$ cat config.mk
export PLATFORM = ihp-sg13g2
export DESIGN_NAME = gshare_br_predictor_flat
export DESIGN_NICKNAME = d
export VERILOG_FILES = /design/src/rtl/gshare_br_predictor_if.sv /design/src/rtl/gshare_br_predictor.sv /design/src/flat_wrapper.sv
export SDC_FILE = /design/constraint.sdc
export NUM_CORES = 1
export LEC_CHECK = 0
export BUFFER_PORTS_ARGS = -buffer_cell sg13g2_buf_2
export CORE_ASPECT_RATIO = 1.75
export CORE_MARGIN = 25
export CORE_UTILIZATION = 45
export DETAILED_ROUTE_END_ITERATION = 10
export GPL_ROUTABILITY_DRIVEN = 0
export PLACE_DENSITY = 0.63
export SLEW_MARGIN = 0
export SYNTH_ARGS = -nofsm -noshare
export SYNTH_HDL_FRONTEND = slang
export SYNTH_SLANG_ARGS = --single-unit
$ cat constraint.sdc
create_clock -name clk -period 5.81 [get_ports clk]
set_input_delay 0.581 -clock clk [delete_from_list [all_inputs] [get_ports clk]]
set_output_delay 0.581 -clock clk [all_outputs]
set_load 0.01 [all_outputs]
$ cat src/rtl/gshare_br_predictor_if.sv
// Fetch/writeback bundle between the core and the gshare predictor.
// The core drives the master side; the predictor is the slave.
interface gshare_br_predictor_if #(
    parameter int unsigned HIST_BITS = 4,
    parameter int unsigned CNT_W     = 16
);
    logic [15:0]          if_pc;
    logic                 prediction_taken;
    logic [HIST_BITS-1:0] pred_ghr;
    logic                 ready;
    logic                 wb_isbranch;
    logic [15:0]          wb_pcplus2;
    logic [HIST_BITS-1:0] wb_ghr;
    logic                 wb_pred_taken;
    logic                 wb_actual_taken;
    logic [CNT_W-1:0]     branch_count;
    logic [CNT_W-1:0]     mispredict_count;

    modport master (
        output if_pc, wb_isbranch, wb_pcplus2, wb_ghr,
        output wb_pred_taken, wb_actual_taken,
        input  prediction_taken, pred_ghr, ready,
        input  branch_count, mispredict_count
    );

    modport slave (
        input  if_pc, wb_isbranch, wb_pcplus2, wb_ghr,
        input  wb_pred_taken, wb_actual_taken,
        output prediction_taken, pred_ghr, ready,
        output branch_count, mispredict_count
    );
endinterface

$ cat src/rtl/gshare_br_predictor.sv
// Global-history predictor with a table of 2-bit saturating counters.
// Define GSHARE_XOR_EN for the XOR-folded index; default is {pc,ghr}.
module gshare_br_predictor #(
    parameter int unsigned PC_BITS    = 4,
    parameter int unsigned HIST_BITS  = 4,
    parameter logic [1:0]  INIT_STATE = 2'b01,
    parameter int unsigned CNT_W      = 16
) (
    input logic clk,
    input logic rst_n,
    gshare_br_predictor_if.slave bp
);
`ifdef GSHARE_XOR_EN
    localparam int unsigned IDX_W = PC_BITS;
`else
    localparam int unsigned IDX_W = PC_BITS + HIST_BITS;
`endif
    localparam int unsigned DEPTH = 1 << IDX_W;

    typedef enum logic {S_INIT, S_RUN} state_e;

    function automatic logic [IDX_W-1:0] hash(
        input logic [PC_BITS-1:0]   p,
        input logic [HIST_BITS-1:0] h
    );
`ifdef GSHARE_XOR_EN
        logic [PC_BITS+HIST_BITS-1:0] hz;
        hz = {{PC_BITS{1'b0}}, h};
        return p ^ hz[PC_BITS-1:0];
`else
        return {p, h};
`endif
    endfunction

    state_e               state_q, state_d;
    logic [IDX_W-1:0]     init_idx_q, init_idx_d;
    logic [HIST_BITS-1:0] ghr_q, ghr_d;
    logic                 ready_q, ready_d;
    logic [CNT_W-1:0]     br_cnt_q, br_cnt_d;
    logic [CNT_W-1:0]     mis_cnt_q, mis_cnt_d;
    logic [1:0]           tbl_q [DEPTH];

    logic                 tbl_we;
    logic [IDX_W-1:0]     tbl_widx;
    logic [1:0]           tbl_wdata;
    logic [IDX_W-1:0]     ridx;
    logic [IDX_W-1:0]     widx;
    logic [15:0]          wb_pc;
    logic [1:0]           cur;
    logic [HIST_BITS:0]   ghr_sh;
    logic                 unused;

    assign ridx = hash(bp.if_pc[PC_BITS:1], ghr_q);
    assign bp.prediction_taken = (state_q == S_RUN) & tbl_q[ridx][1];
    assign bp.pred_ghr         = ghr_q;
    assign bp.ready            = ready_q;
    assign bp.branch_count     = br_cnt_q;
    assign bp.mispredict_count = mis_cnt_q;

    // Only the index bits of the PCs matter; the rest is deliberately dropped.
    assign unused = ^{bp.if_pc[15:PC_BITS+1], bp.if_pc[0],
                      wb_pc[15:PC_BITS+1], wb_pc[0], ghr_sh[HIST_BITS]};

    always_comb begin
        state_d    = state_q;
        init_idx_d = init_idx_q;
        ghr_d      = ghr_q;
        ready_d    = ready_q;
        br_cnt_d   = br_cnt_q;
        mis_cnt_d  = mis_cnt_q;
        tbl_we     = 1'b0;
        tbl_widx   = init_idx_q;
        tbl_wdata  = INIT_STATE;
        wb_pc      = bp.wb_pcplus2 - 16'd2;
        widx       = hash(wb_pc[PC_BITS:1], bp.wb_ghr);
        cur        = tbl_q[widx];
        ghr_sh     = {ghr_q, bp.wb_actual_taken};
        unique case (state_q)
            S_INIT: begin
                tbl_we     = 1'b1;
                init_idx_d = init_idx_q + 1'b1;
                if (&init_idx_q) begin
                    state_d = S_RUN;
                    ready_d = 1'b1;
                end
            end
            S_RUN: begin
                if (bp.wb_isbranch) begin
                    tbl_we   = 1'b1;
                    tbl_widx = widx;
                    if (bp.wb_actual_taken)
                        tbl_wdata = (cur == 2'b11) ? cur : cur + 2'd1;
                    else
                        tbl_wdata = (cur == 2'b00) ? cur : cur - 2'd1;
                    ghr_d = ghr_sh[HIST_BITS-1:0];
                    if (br_cnt_q != '1)
                        br_cnt_d = br_cnt_q + 1'b1;
                    if ((bp.wb_pred_taken != bp.wb_actual_taken)
                        && (mis_cnt_q != '1))
                        mis_cnt_d = mis_cnt_q + 1'b1;
                end
            end
            default: ;
        endcase
    end

    always_ff @(posedge clk or negedge rst_n) begin
        if (!rst_n) begin
            state_q    <= S_INIT;
            init_idx_q <= '0;
            ghr_q      <= '0;
            ready_q    <= 1'b0;
            br_cnt_q   <= '0;
            mis_cnt_q  <= '0;
        end else begin
            state_q    <= state_d;
            init_idx_q <= init_idx_d;
            ghr_q      <= ghr_d;
            ready_q    <= ready_d;
            br_cnt_q   <= br_cnt_d;
            mis_cnt_q  <= mis_cnt_d;
        end
    end

    // Table has no reset; the INIT sweep gives it defined contents.
    always_ff @(posedge clk) begin
        if (tbl_we)
            tbl_q[tbl_widx] <= tbl_wdata;
    end
endmodule

$ cat src/flat_wrapper.sv
// flat-port wrapper written by rule: the top's interface ports become plain ports
module gshare_br_predictor_flat 
#(
    parameter int unsigned PC_BITS    = 4,
    parameter int unsigned HIST_BITS  = 4,
    parameter logic [1:0]  INIT_STATE = 2'b01,
    parameter int unsigned CNT_W      = 16
)
  (clk, rst_n, bp_if_pc, bp_wb_isbranch, bp_wb_pcplus2, bp_wb_ghr, bp_wb_pred_taken, bp_wb_actual_taken, bp_prediction_taken, bp_pred_ghr, bp_ready, bp_branch_count, bp_mispredict_count);
  gshare_br_predictor_if #(.HIST_BITS(HIST_BITS), .CNT_W(CNT_W)) bp_i ();
  input logic clk;
  input logic rst_n;
  input wire logic [$bits(bp_i.if_pc)-1:0] bp_if_pc;
  input wire logic [$bits(bp_i.wb_isbranch)-1:0] bp_wb_isbranch;
  input wire logic [$bits(bp_i.wb_pcplus2)-1:0] bp_wb_pcplus2;
  input wire logic [$bits(bp_i.wb_ghr)-1:0] bp_wb_ghr;
  input wire logic [$bits(bp_i.wb_pred_taken)-1:0] bp_wb_pred_taken;
  input wire logic [$bits(bp_i.wb_actual_taken)-1:0] bp_wb_actual_taken;
  output wire logic [$bits(bp_i.prediction_taken)-1:0] bp_prediction_taken;
  output wire logic [$bits(bp_i.pred_ghr)-1:0] bp_pred_ghr;
  output wire logic [$bits(bp_i.ready)-1:0] bp_ready;
  output wire logic [$bits(bp_i.branch_count)-1:0] bp_branch_count;
  output wire logic [$bits(bp_i.mispredict_count)-1:0] bp_mispredict_count;
  assign bp_i.if_pc = bp_if_pc;
  assign bp_i.wb_isbranch = bp_wb_isbranch;
  assign bp_i.wb_pcplus2 = bp_wb_pcplus2;
  assign bp_i.wb_ghr = bp_wb_ghr;
  assign bp_i.wb_pred_taken = bp_wb_pred_taken;
  assign bp_i.wb_actual_taken = bp_wb_actual_taken;
  assign bp_prediction_taken = bp_i.prediction_taken;
  assign bp_pred_ghr = bp_i.pred_ghr;
  assign bp_ready = bp_i.ready;
  assign bp_branch_count = bp_i.branch_count;
  assign bp_mispredict_count = bp_i.mispredict_count;
  gshare_br_predictor #(.PC_BITS(PC_BITS), .HIST_BITS(HIST_BITS), .INIT_STATE(INIT_STATE), .CNT_W(CNT_W)) u_core (.clk(clk), .rst_n(rst_n), .bp(bp_i));
endmodule
==> results of run 1 <==
==> layout make-up <==
type | count | share of cell area (%)
inverters | 236 | 1.784
clock buffers | 97 | 6.051
tie cells | 512 | 5.111
multi-input cells | 2771 | 43.44
clock inverters | 1 | 0.009982
flip-flops and latches | 558 | 37.60
repair buffers | 583 | 6.009
==> cells in the final DEF (no fill, tap or decap), types with 23 or more instances in the layout <==
cell type and instances:
o21ai_1 579, dfrbpq_1 558, nor2_1 533, a21oi_1 532, buf_1 515, tiehi 512, nand2_1 379, a221oi_1 238
inv_1 233, mux4_1 206, buf_16 97, buf_2 67, and2_1 62, mux2_1 51, nand3_1 29, nand2b_1 27
xnor2_1 23
==> cells in the mapped netlist, types with 10 or more instances <==
library cell / number / share of area (%)
a21oi_1: 532 / 7.2
xor2_1: 14 / 0.30
nand2b_1: 27 / 0.36
buf_4: 110 / 2.4
buf_2: 100 / 1.3
buf_8: 98 / 3.4
mux2_1: 51 / 1.4
or2_1: 16 / 0.22
mux4_1: 206 / 12
buf_1: 123 / 1.3
o21ai_1: 579 / 7.8
nor3_1: 13 / 0.17
buf_16: 34 / 2.3
dfrbpq_1: 558 / 41
a221oi_1: 238 / 5.1
nand4_1: 10 / 0.16
nor2_1: 533 / 5.7
and2_1: 62 / 0.83
a22oi_1: 15 / 0.24
nand2_1: 379 / 4.1
nor2b_1: 11 / 0.15
xnor2_1: 23 / 0.49
inv_1: 233 / 1.9
nand3_1: 29 / 0.39
==> how the worst min path moves through the flow <==
stage | end | slack, ps | startpoint
floorplan | u_core.tbl_q[148][1] | 290 | u_core.tbl_q[148][1]
global placement | u_core.bp.mispredict_count[11] | 280 | u_core.bp.mispredict_count[11]
detailed placement | u_core.bp.mispredict_count[11] | 280 | u_core.bp.mispredict_count[11]
CTS | u_core.bp.mispredict_count[11] | 290 | u_core.bp.mispredict_count[11]
finish | u_core.bp.mispredict_count[11] | 290 | u_core.bp.mispredict_count[11]
global route | u_core.bp.mispredict_count[11] | 300 | u_core.bp.mispredict_count[11]
==> layer usage <==
metal | vias up | routed length [um] | part of all wire (%) | GRT usage, %
Metal5 | - | 397 | 0.22 | 0.02131
Metal4 | 42 | 19600 | 11 | 2.375
Metal3 | 1749 | 69890 | 39 | 16.60
Metal2 | 15280 | 89190 | 50 | 30.01
Metal1 | 15890 | - | - | -
==> registers in the layout (all words and copies together) (netlist names) <==
register,flops
u_core.init_idx_q,8
u_core.bp.ready,1
u_core.tbl_q,512
u_core.bp.pred_ghr,4
u_core.state_q,1
u_core.bp.branch_count,16
u_core.bp.mispredict_count,16
==> stage by stage <==
step                util [%]  hold slack (ps)  setup slack, ps  cells  power, mW
floorplan                  -            288.0             3497   4542      5.719
global placement       45.86            278.1            896.2   4660      5.680
detailed placement     45.86            277.6            923.9   4660      5.682
CTS                    48.82            288.6             1320   4758      9.322
global route           48.82            302.4             1037   4758      9.531
finish                 48.82            287.3             1177   4758      9.347
==> cell families after synthesis <==
| kind of cell | count (synthesis) | synth area share, % |
|---|---|---|
| buffers and inverters | 701 | 12.67 |
| xor gates and xnor gates | 37 | 0.7959 |
| AOI/OAI and AO/OA | 1373 | 20.47 |
| other | 1 | 0.01076 |
| and+or+nand+nor | 1104 | 12.54 |
| muxes | 257 | 13.00 |
| DFF | 558 | 40.51 |
==> power by group through the flow <==
stage                     Clock, mW  Combinational [mW]  Sequential (mW)
after floorplan                   0               0.706             5.01
after global placement            0               0.668             5.01
after detailed placement          0               0.670             5.01
after CTS                      3.68               0.672             4.97
after global routing           3.82               0.740             4.97
final                          3.68               0.691             4.97
==> worst max-delay path, stage by stage <==
cell      delay (ps)
buf_2            210
buf_1            250
buf_1            270
buf_1            240
buf_1            290
mux4_1           320
mux4_1           220
nand3_1           60
nand3_1           80
nand3b_1          70
o21ai_1          200
buf_1            240
buf_2            160
o21ai_1          690
buf_8            270
buf_2            150
buf_2            160
buf_1            210
a21oi_1          140
==> results.json, run 1 <==
{
  "rsz0062_at_grt": "no",
  "track_usage_pct": 11.88,
  "syn2layout_area_growth_pct": 7.758,
  "port_buffers": 54,
  "status": "complete, but fails checks",
  "drtIter0Drc": 2979,
  "r2r_cells": 15,
  "finalClockSkew_ps": 13.86,
  "cts_buffers": 87,
  "slew_headroom_pct": 64.75,
  "dp_hpwl_um": 137700,
  "grt_overflow": 0,
  "p_comb_share_pct": 7.4,
  "clk_pin_slew_worst_paths_ps": 30,
  "cts_hold_buf": 0,
  "post-route-min-period_ps": 4633,
  "powerDensity_mw_per_mm2": 128.5,
  "wl_per_cell_um": 37.63,
  "postRouteAntennaNets": 0,
  "syn_area_per_cell_um2": 16.74,
  "crit_fanout": 8,
  "wl_um": 179100,
  "hold_viol": 0,
  "cts_tree": "done",
  "min_path_type": "reg2reg",
  "synth_seq_cells": 558,
  "startpoint": "bp_wb_ghr[0]",
  "finalCritPeriodShare_pct": 79.75,
  "root_buffer": "buf_16",
  "netSwitchingFraction_pct": 18.70,
  "power.switching_mw": 1.748,
  "dr.pass1.iters": 5,
  "setup_tns_ps": 0,
  "grt_pass1_wl_um": 253900,
  "setup_violations": 0,
  "die_w_um": 342.7,
  "cts.htree.levels": 4,
  "nFillCells": 8671,
  "io_pins": 79,
  "r2r_end": "u_core.tbl_q[163][1]",
  "ys.flop_type": "dfrbpq_1",
  "syn_area_mm2": 0.06748,
  "die_area_mm2": 0.1927,
  "die_y_um": 562.3,
  "num_tap_cells": 0,
  "antenna_found_initial": 2,
  "grt_pass1_vias": 30680,
  "p_seq_share_pct": 53.2,
  "clock_latency_ps": 350,
  "synth_warnings": 1,
  "vias": 32950,
  "core_region_area_mm2": 0.1489,
  "worst-setup-path-type": "in2reg",
  "required_ps": 6010,
  "leakage_nw": 5119,
  "cap_violations": 0,
  "num-nets-final": 4790,
  "worstSetupEndpoint": "u_core.tbl_q[163][1]",
  "vias_per_cell": 6.926,
  "multi_input_area_mm2": 0.03159,
  "p_int_mw": 7.593,
  "r2r-start": "u_core.tbl_q[15][1]",
  "placed_area_mm2": 0.06830,
  "drc": 0,
  "grt_max_degree": 17,
  "fmax_ghz": 0.2158,
  "drive_above_1_share_pct": 3.657,
  "critPathArrivalTime_ps": 4830,
  "startpoint_type": "primary input",
  "synth_seq_area_share_pct": 40.51,
  "antenna_cells": 0,
  "critPathCaptureType": "flop",
  "regArea_mm2": 0.02734,
  "cts_resized": 0,
  "cts_sinks": 558,
  "initial_utilization_pct": 45.31,
  "postCtsSetupRepairBufs": 0,
  "tightestPinTransition_ps": 883.7,
  "synth_cell_types": 36,
  "synthCells": 4031,
  "fanout_violations": 1,
  "clockPowerShare_pct": 39.4,
  "hold_depth": 1,
  "max-vdd-ir-drop_v": 0.003510,
  "regToRegSetupSlack_ps": 2220,
  "slew_viol_final": 0,
  "finish.instance_area_mm2": 0.07271,
  "clockBufferDepth": 3,
  "fp-row-count": 135,
  "failed_checks": "max-fanout violations"
}
Power figures use the tool's default switching activity.
==> run 2, diff against run 1 <==
- ABC_AREA: unset -> 1
- clock period: 5.81 -> 4.8 ns (I/O delays scaled with it)
==> run 2 against run 1 <==
Effect of this change: synthesized area is 7.3% lower; worst hold slack got worse by 4.6 ps; first-iteration DRC count down 23%; total power grew 20%; count of clock-buffer cells in the layout stayed put; core utilization up 1.7 points; register-to-register slack worse by 80 ps; the run still ends with max-fanout violations unresolved; sequential power up 25%; worst setup slack improved by 24 ps.
==> results.json, run 2 <==
{
  "num_tap_cells": 0,
  "clockPowerShare_pct": 39.8,
  "drtIter0Drc": 2280,
  "cts_resized": 0,
  "num-nets-final": 5570,
  "worstSetupEndpoint": "u_core.tbl_q[115][1]",
  "synth-xor-area-share_pct": 0.7424,
  "wl_um": 154200,
  "required_ps": 5030,
  "die_w_um": 331.9,
  "status": "complete, but fails checks",
  "cts_tree": "done",
  "fin_total_pwr_mw": 11.19,
  "cts_sinks": 558,
  "port_buffers": 54,
  "yosysMostFrequentCell": "nand2_1",
  "core_region_area_mm2": 0.1382,
  "synth_comb_area_leader": "simple AND/OR/NAND/NOR gates",
  "vias_per_cell": 5.810,
  "postRouteAntennaNets": 0,
  "place_ws_ps": 873.4,
  "grt_overflow": 0,
  "dr.pass1.iters": 5,
  "synth_compound_area_share_pct": 7.398,
  "cp.buffers_inverters": 8,
  "initial_utilization_pct": 45.26,
  "grt_max_degree": 17,
  "crit_fanout": 8,
  "cap_violations": 0,
  "fp-row-count": 130,
  "p_int_mw": 9.281,
  "final_common_cell": "nand2_1",
  "cts_hold_buf": 0,
  "startpoint": "bp_wb_ghr[2]",
  "io_pins": 79,
  "netSwitchingFraction_pct": 17.02,
  "power.switching_mw": 1.904,
  "largest_register": "u_core.tbl_q",
  "post-route-min-period_ps": 3600,
  "hold_viol": 0,
  "finish.instance_area_mm2": 0.06989,
  "fin_cells": 5538,
  "clk_pin_slew_worst_paths_ps": 20,
  "syn_area_per_cell_um2": 13.22,
  "holdWs_ps": 282.7,
  "path_depth": 22,
  "worst-setup-path-type": "in2reg",
  "synth_cell_types": 33,
  "grt_pass1_vias": 30210,
  "startpoint_type": "primary input",
  "slew_headroom_pct": 75.21,
  "crit_path_max_incr_delay_ps": 470,
  "fmax_ghz": 0.2778,
  "powerDensity_mw_per_mm2": 160.1,
  "placed_cells": 5440,
  "setup_tns_ps": 0,
  "cts.htree.levels": 4,
  "clock_latency_ps": 350,
  "track_usage_pct": 10.93,
  "grt_pass1_wl_um": 225900,
  "cp_top_family": "buffers and inverters",
  "synth_commonest_cells": "1,606 x nand2_1, 594 x nand3_1, 558 x dfrbpq_1",
  "wl_per_cell_um": 27.84,
  "crit_chain": "buf_2 > buf_1 > buf_1 > buf_1 > buf_1 > nor2_1 > o21ai_1 > nand3_1 > nand2_1 > nand2_1 > a21oi_1 > nor2_1 > nand2_1 > nand3_1 > nand2_2 > nor2_1 > nor2_1 > buf_2 > buf_1 > buf_1 > nand3_1 > nand2_1",
  "synth-simple-area-share_pct": 36.40,
  "ys.flop_type": "dfrbpq_1",
  "placed_area_mm2": 0.06549,
  "rsz0062_at_grt": "no",
  "cts_buffers": 87,
  "fanout_violations": 1,
  "leakage_nw": 4496,
  "antenna_found_initial": 1,
  "synth_seq_cells": 558,
  "die_area_mm2": 0.1803,
  "syn_area_mm2": 0.06256,
  "setup_violations": 0,
  "max-vdd-ir-drop_v": 0.009773,
  "die_y_um": 543.3,
  "root_buffer": "buf_16",
  "drc": 0,
  "drive_above_1_share_pct": 5.670,
  "yosysTopAreaCell": "dfrbpq_1",
  "synthTopCellsByArea": "dfrbpq_1 44%, nand2_1 19%, nand3_1 8.6%",
  "synth_top_cell_area_share_pct": 43.69,
  "critPathCaptureType": "flop",
  "vias": 32180,
  "synth.area.mux_share_pct": 0.02900,
  "clockBufferDepth": 3,
  "regToRegSetupSlack_ps": 2140,
  "final_cell_mix": "1,606 x nand2_1, 594 x nand3_1, 558 x dfrbpq_1, 512 x tiehi, 455 x inv_1",
  "critPathArrivalTime_ps": 3830,
  "largest_reg_flops": 512,
  "r2r-start": "u_core.tbl_q[215][0]",
  "finalClockSkew_ps": 22.61,
  "r2r_end": "u_core.tbl_q[115][1]",
  "synthCells": 4732,
  "slew_viol_final": 0,
  "syn2layout_area_growth_pct": 11.72,
  "finalCritPeriodShare_pct": 75.00,
  "slowest_stage": "nor2_1",
  "r2r_cells": 16,
  "p_seq_share_pct": 55.6,
  "p_comb_share_pct": 4.5,
  "failed_checks": "max-fanout violations",
  "tightestPinTransition_ps": 621.5,
  "dp_hpwl_um": 118300,
  "nFillCells": 8450,
  "min_path_type": "reg2reg",
  "antenna_cells": 0,
  "finalWorstSetupSlack_ps": 1200,
  "synth_seq_area_share_pct": 43.69,
  "crit_top_cell": "buf_1",
  "postCtsSetupRepairBufs": 0,
  "synth_warnings": 1,
  "fin_util_pct": 50.57
}
[run 2: cell types whose count changed after synthesis, sizes merged, moves of 23 or more]
| cell | change |
|---|---|
| nand2b | +146 |
| nand2 | +1238 |
| o21ai | -376 |
| a221oi | -219 |
| nand3 | +565 |
| inv | +246 |
| nor3 | +28 |
| nor2 | -152 |
| nand3b | +23 |
| buf | -156 |
| mux2 | -50 |
| and2 | -60 |
| mux4 | -206 |
| a21oi | -274 |
[run 2: logic make-up (layout without fill, tap and decap cells)]
| family | after synthesis | count (layout) |
|---|---|---|
| compound gates | 494 | 494 |
| xor+xnor | 32 | 32 |
| buf+inv | 791 | 1086 |
| flops | 558 | 558 |
| mux | 1 | 1 |
| other cells | 1 | 512 |
| simple gates | 2855 | 2855 |
[run 2: power by group through the flow]
stage | Sequential, mW | Combinational, mW | Clock, mW
floorplan | 6.28 | 0.394 | 0
global placement | 6.28 | 0.497 | 0
detailed placement | 6.28 | 0.497 | 0
CTS | 6.22 | 0.499 | 4.47
global route | 6.22 | 0.565 | 4.65
finish | 6.23 | 0.508 | 4.46
[run 2: area by class of cell]
cell class	instances	area, um^2	share of cell area (%)
clock inverter	1	7.258	0.01038
multi-input combinational	3382	27880	39.89
tie	512	3716	5.317
clock buffer	97	4400	6.295
timing repair buffer	506	3841	5.496
sequential	558	27340	39.11
inverter	482	2711	3.878
[run 2: metal layers]
layer	global-route usage, %	wire length, um	vias up
Metal1	-	-	16450
Metal2	28.72	80900	14480
Metal3	15.79	61940	1240
Metal4	0.5830	11240	16
Metal5	0	105	-
[run 2: worst min path at each step]
stage	startpoint	to	cells after the start
final	u_core.bp.mispredict_count[12]	u_core.bp.mispredict_count[12]	1
after global placement	u_core.init_idx_q[1]	u_core.init_idx_q[1]	1
after global routing	u_core.init_idx_q[1]	u_core.init_idx_q[1]	1
after floorplan	u_core.init_idx_q[1]	u_core.init_idx_q[1]	1
after CTS	u_core.init_idx_q[1]	u_core.init_idx_q[1]	1
after detailed placement	u_core.init_idx_q[1]	u_core.init_idx_q[1]	1
==> run 3, diff against run 2 <==
- ABC_AREA: 1 -> 0
- clock period: 4.8 -> 3.5 ns (I/O delays scaled with it)
==> run 3 against run 2 <==
Effect of this change: the run still ends with max-fanout violations unresolved; combinational power rose to 2.6 times the previous value; via count rose by 5.8%; register-to-register slack got worse by 1200 ps; clock power up 37%; core utilization fell by 0.59 points; global-route usage increased by 1.3 points; cell area increased by 6.5%; sequential power is 33% higher; critical endpoint is now u_core.tbl_q[191][1]; largest cell class unchanged.
==> results.json, run 3 (synthesized netlist as in run 1, its figures left out) <==
{
  "postCtsSetupRepairBufs": 0,
  "largest_reg_flops": 512,
  "status": "complete, but fails checks",
  "tightestPinTransition_ps": 797.8,
  "grt_max_degree": 17,
  "crit_path_max_incr_delay_ps": 250,
  "antenna_cells": 0,
  "core_region_area_mm2": 0.1489,
  "drive_above_1_share_pct": 6.464,
  "slew_headroom_pct": 68.18,
  "worst-setup-path-type": "in2reg",
  "regArea_mm2": 0.02734,
  "fanout_violations": 1,
  "largest_register": "u_core.tbl_q",
  "crit_fanout": 8,
  "hold_depth": 2,
  "rsz0062_at_grt": "no",
  "clockBufferDepth": 3,
  "clk_pin_slew_worst_paths_ps": 20,
  "nFillCells": 8544,
  "fmax_ghz": 0.3220,
  "io_pins": 79,
  "die_w_um": 342.7,
  "wl_per_cell_um": 37.92,
  "r2r_end": "u_core.tbl_q[70][0]",
  "initial_utilization_pct": 45.31,
  "final_cell_mix": "579 x o21ai_1, 558 x dfrbpq_1, 533 x nor2_1, 532 x a21oi_1, 512 x tiehi",
  "place_ws_ps": 69.00,
  "cap_violations": 0,
  "cts.htree.levels": 4,
  "r2r_cells": 10,
  "required_ps": 3700,
  "cts_buffers": 87,
  "dr.pass1.iters": 5,
  "worstHoldStart": "bp_wb_actual_taken",
  "r2r-start": "u_core.state_q",
  "crit_top_cell": "buf_1",
  "cts_hold_buf": 0,
  "die_area_mm2": 0.1927,
  "syn2layout_area_growth_pct": 10.30,
  "critPathCaptureType": "flop",
  "slowest_stage": "buf_2",
  "regToRegSetupSlack_ps": 910,
  "vias": 34050,
  "crit_chain": "buf_2 > buf_2 > buf_1 > buf_1 > mux4_1 > mux2_1 > mux2_1 > a221oi_1 > nand3_1 > nand3b_1 > o21ai_1 > o21ai_1 > buf_8 > buf_2 > buf_1 > buf_1 > a221oi_1",
  "min_path_type": "in2reg",
  "drtIter0Drc": 3355,
  "num_tap_cells": 0,
  "critPathArrivalTime_ps": 3310,
  "startpoint_type": "primary input",
  "failed_checks": "max-fanout violations",
  "track_usage_pct": 12.25,
  "antenna_found_initial": 1,
  "holdWs_ps": 269.5,
  "max-vdd-ir-drop_v": 0.01367,
  "slew_viol_final": 0,
  "dp_hpwl_um": 145700,
  "fp-row-count": 135,
  "grt_pass1_wl_um": 260800,
  "port_buffers": 54,
  "setup_tns_ps": 0,
  "grt_pass1_vias": 31040,
  "finalClockSkew_ps": 20.49,
  "cts_tree": "done",
  "multi_input_area_mm2": 0.03159,
  "finalCritPeriodShare_pct": 88.73,
  "setup_violations": 0,
  "leakage_nw": 5054,
  "vias_per_cell": 6.988,
  "cts_resized": 0,
  "drc": 0,
  "wl_um": 184800,
  "clock_latency_ps": 350,
  "finalWorstSetupSlack_ps": 394.3,
  "cts_sinks": 558,
  "powerDensity_mw_per_mm2": 210.9,
  "hold_viol": 0,
  "num-nets-final": 4905,
  "postRouteAntennaNets": 0,
  "holdPathEnd": "u_core.bp.pred_ghr[0]",
  "grt_overflow": 0,
  "post-route-min-period_ps": 3106,
  "die_y_um": 562.3,
  "root_buffer": "buf_16",
  "final_common_cell": "o21ai_1"
}
## run 3: cell types whose count changed in the layout (fill, tap and decap cells not counted), moves of 76 or more
cell      change
nand2b_1    -145
buf_2        +76
nor2_2       -93
nor2_1      +245
mux4_1      +206
nand3_1     -565
inv_1       -222
nand2_1    -1227
a221oi_1    +219
o21ai_1     +376
a21oi_1     +275
## run 3: routing by layer
layer	track usage, %	up-vias	wire [um]
Metal5	0	-	428
Metal1	-	16140	-
Metal3	16.86	1987	71110
Metal2	31.61	15880	93140
Metal4	2.139	49	20090
## run 3: how the worst max path moves through the flow
stage	startpoint	end	depth (start not counted)	slack, ps
finish	bp_wb_ghr[0]	u_core.tbl_q[191][1]	17	390
CTS	u_core.bp.pred_ghr[2]	bp_prediction_taken	10	380
global placement	bp_wb_ghr[0]	u_core.tbl_q[188][1]	16	200
detailed placement	bp_wb_ghr[0]	u_core.tbl_q[191][1]	17	70
floorplan	bp_wb_ghr[2]	u_core.tbl_q[255][1]	15	1420
global route	bp_wb_ghr[0]	u_core.tbl_q[95][1]	17	240
## run 3: where the power goes
| part | switching, mW | total, mW | internal [mW] |
|---|---|---|---|
| clock | 2.08 | 6.11 | 4.02 |
| sequential | 0 | 8.26 | 8.26 |
| combinational | 0.881 | 1.33 | 0.450 |
## run 3: critical path: cells and delay by family
kind,cells,cell delay [ps]
buffers and inverters,8,1620
AOI/OAI and AO/OA,4,610
muxes,3,500
and+or+nand+nor,2,200
## run 3: area by class of cell
type	count	share of cell area, %
clock buffer	97	5.912
clock inverter	1	0.009751
inverter	236	1.743
multi-input combinational	2771	42.44
sequential	558	36.73
tie	512	4.993
timing repair buffer	698	8.177
## run 3: per-stage QoR
step                      instance area, um^2  cells  util, %  power, mW
after floorplan                         71180   4542        -      9.492
after global placement                  69980   4769    46.99      9.600
after detailed placement                70020   4775    47.02      9.609
after CTS                               74430   4873    49.98      15.66
after global routing                    74430   4873    49.98      16.01
final                                   74430   4873    49.98      15.70
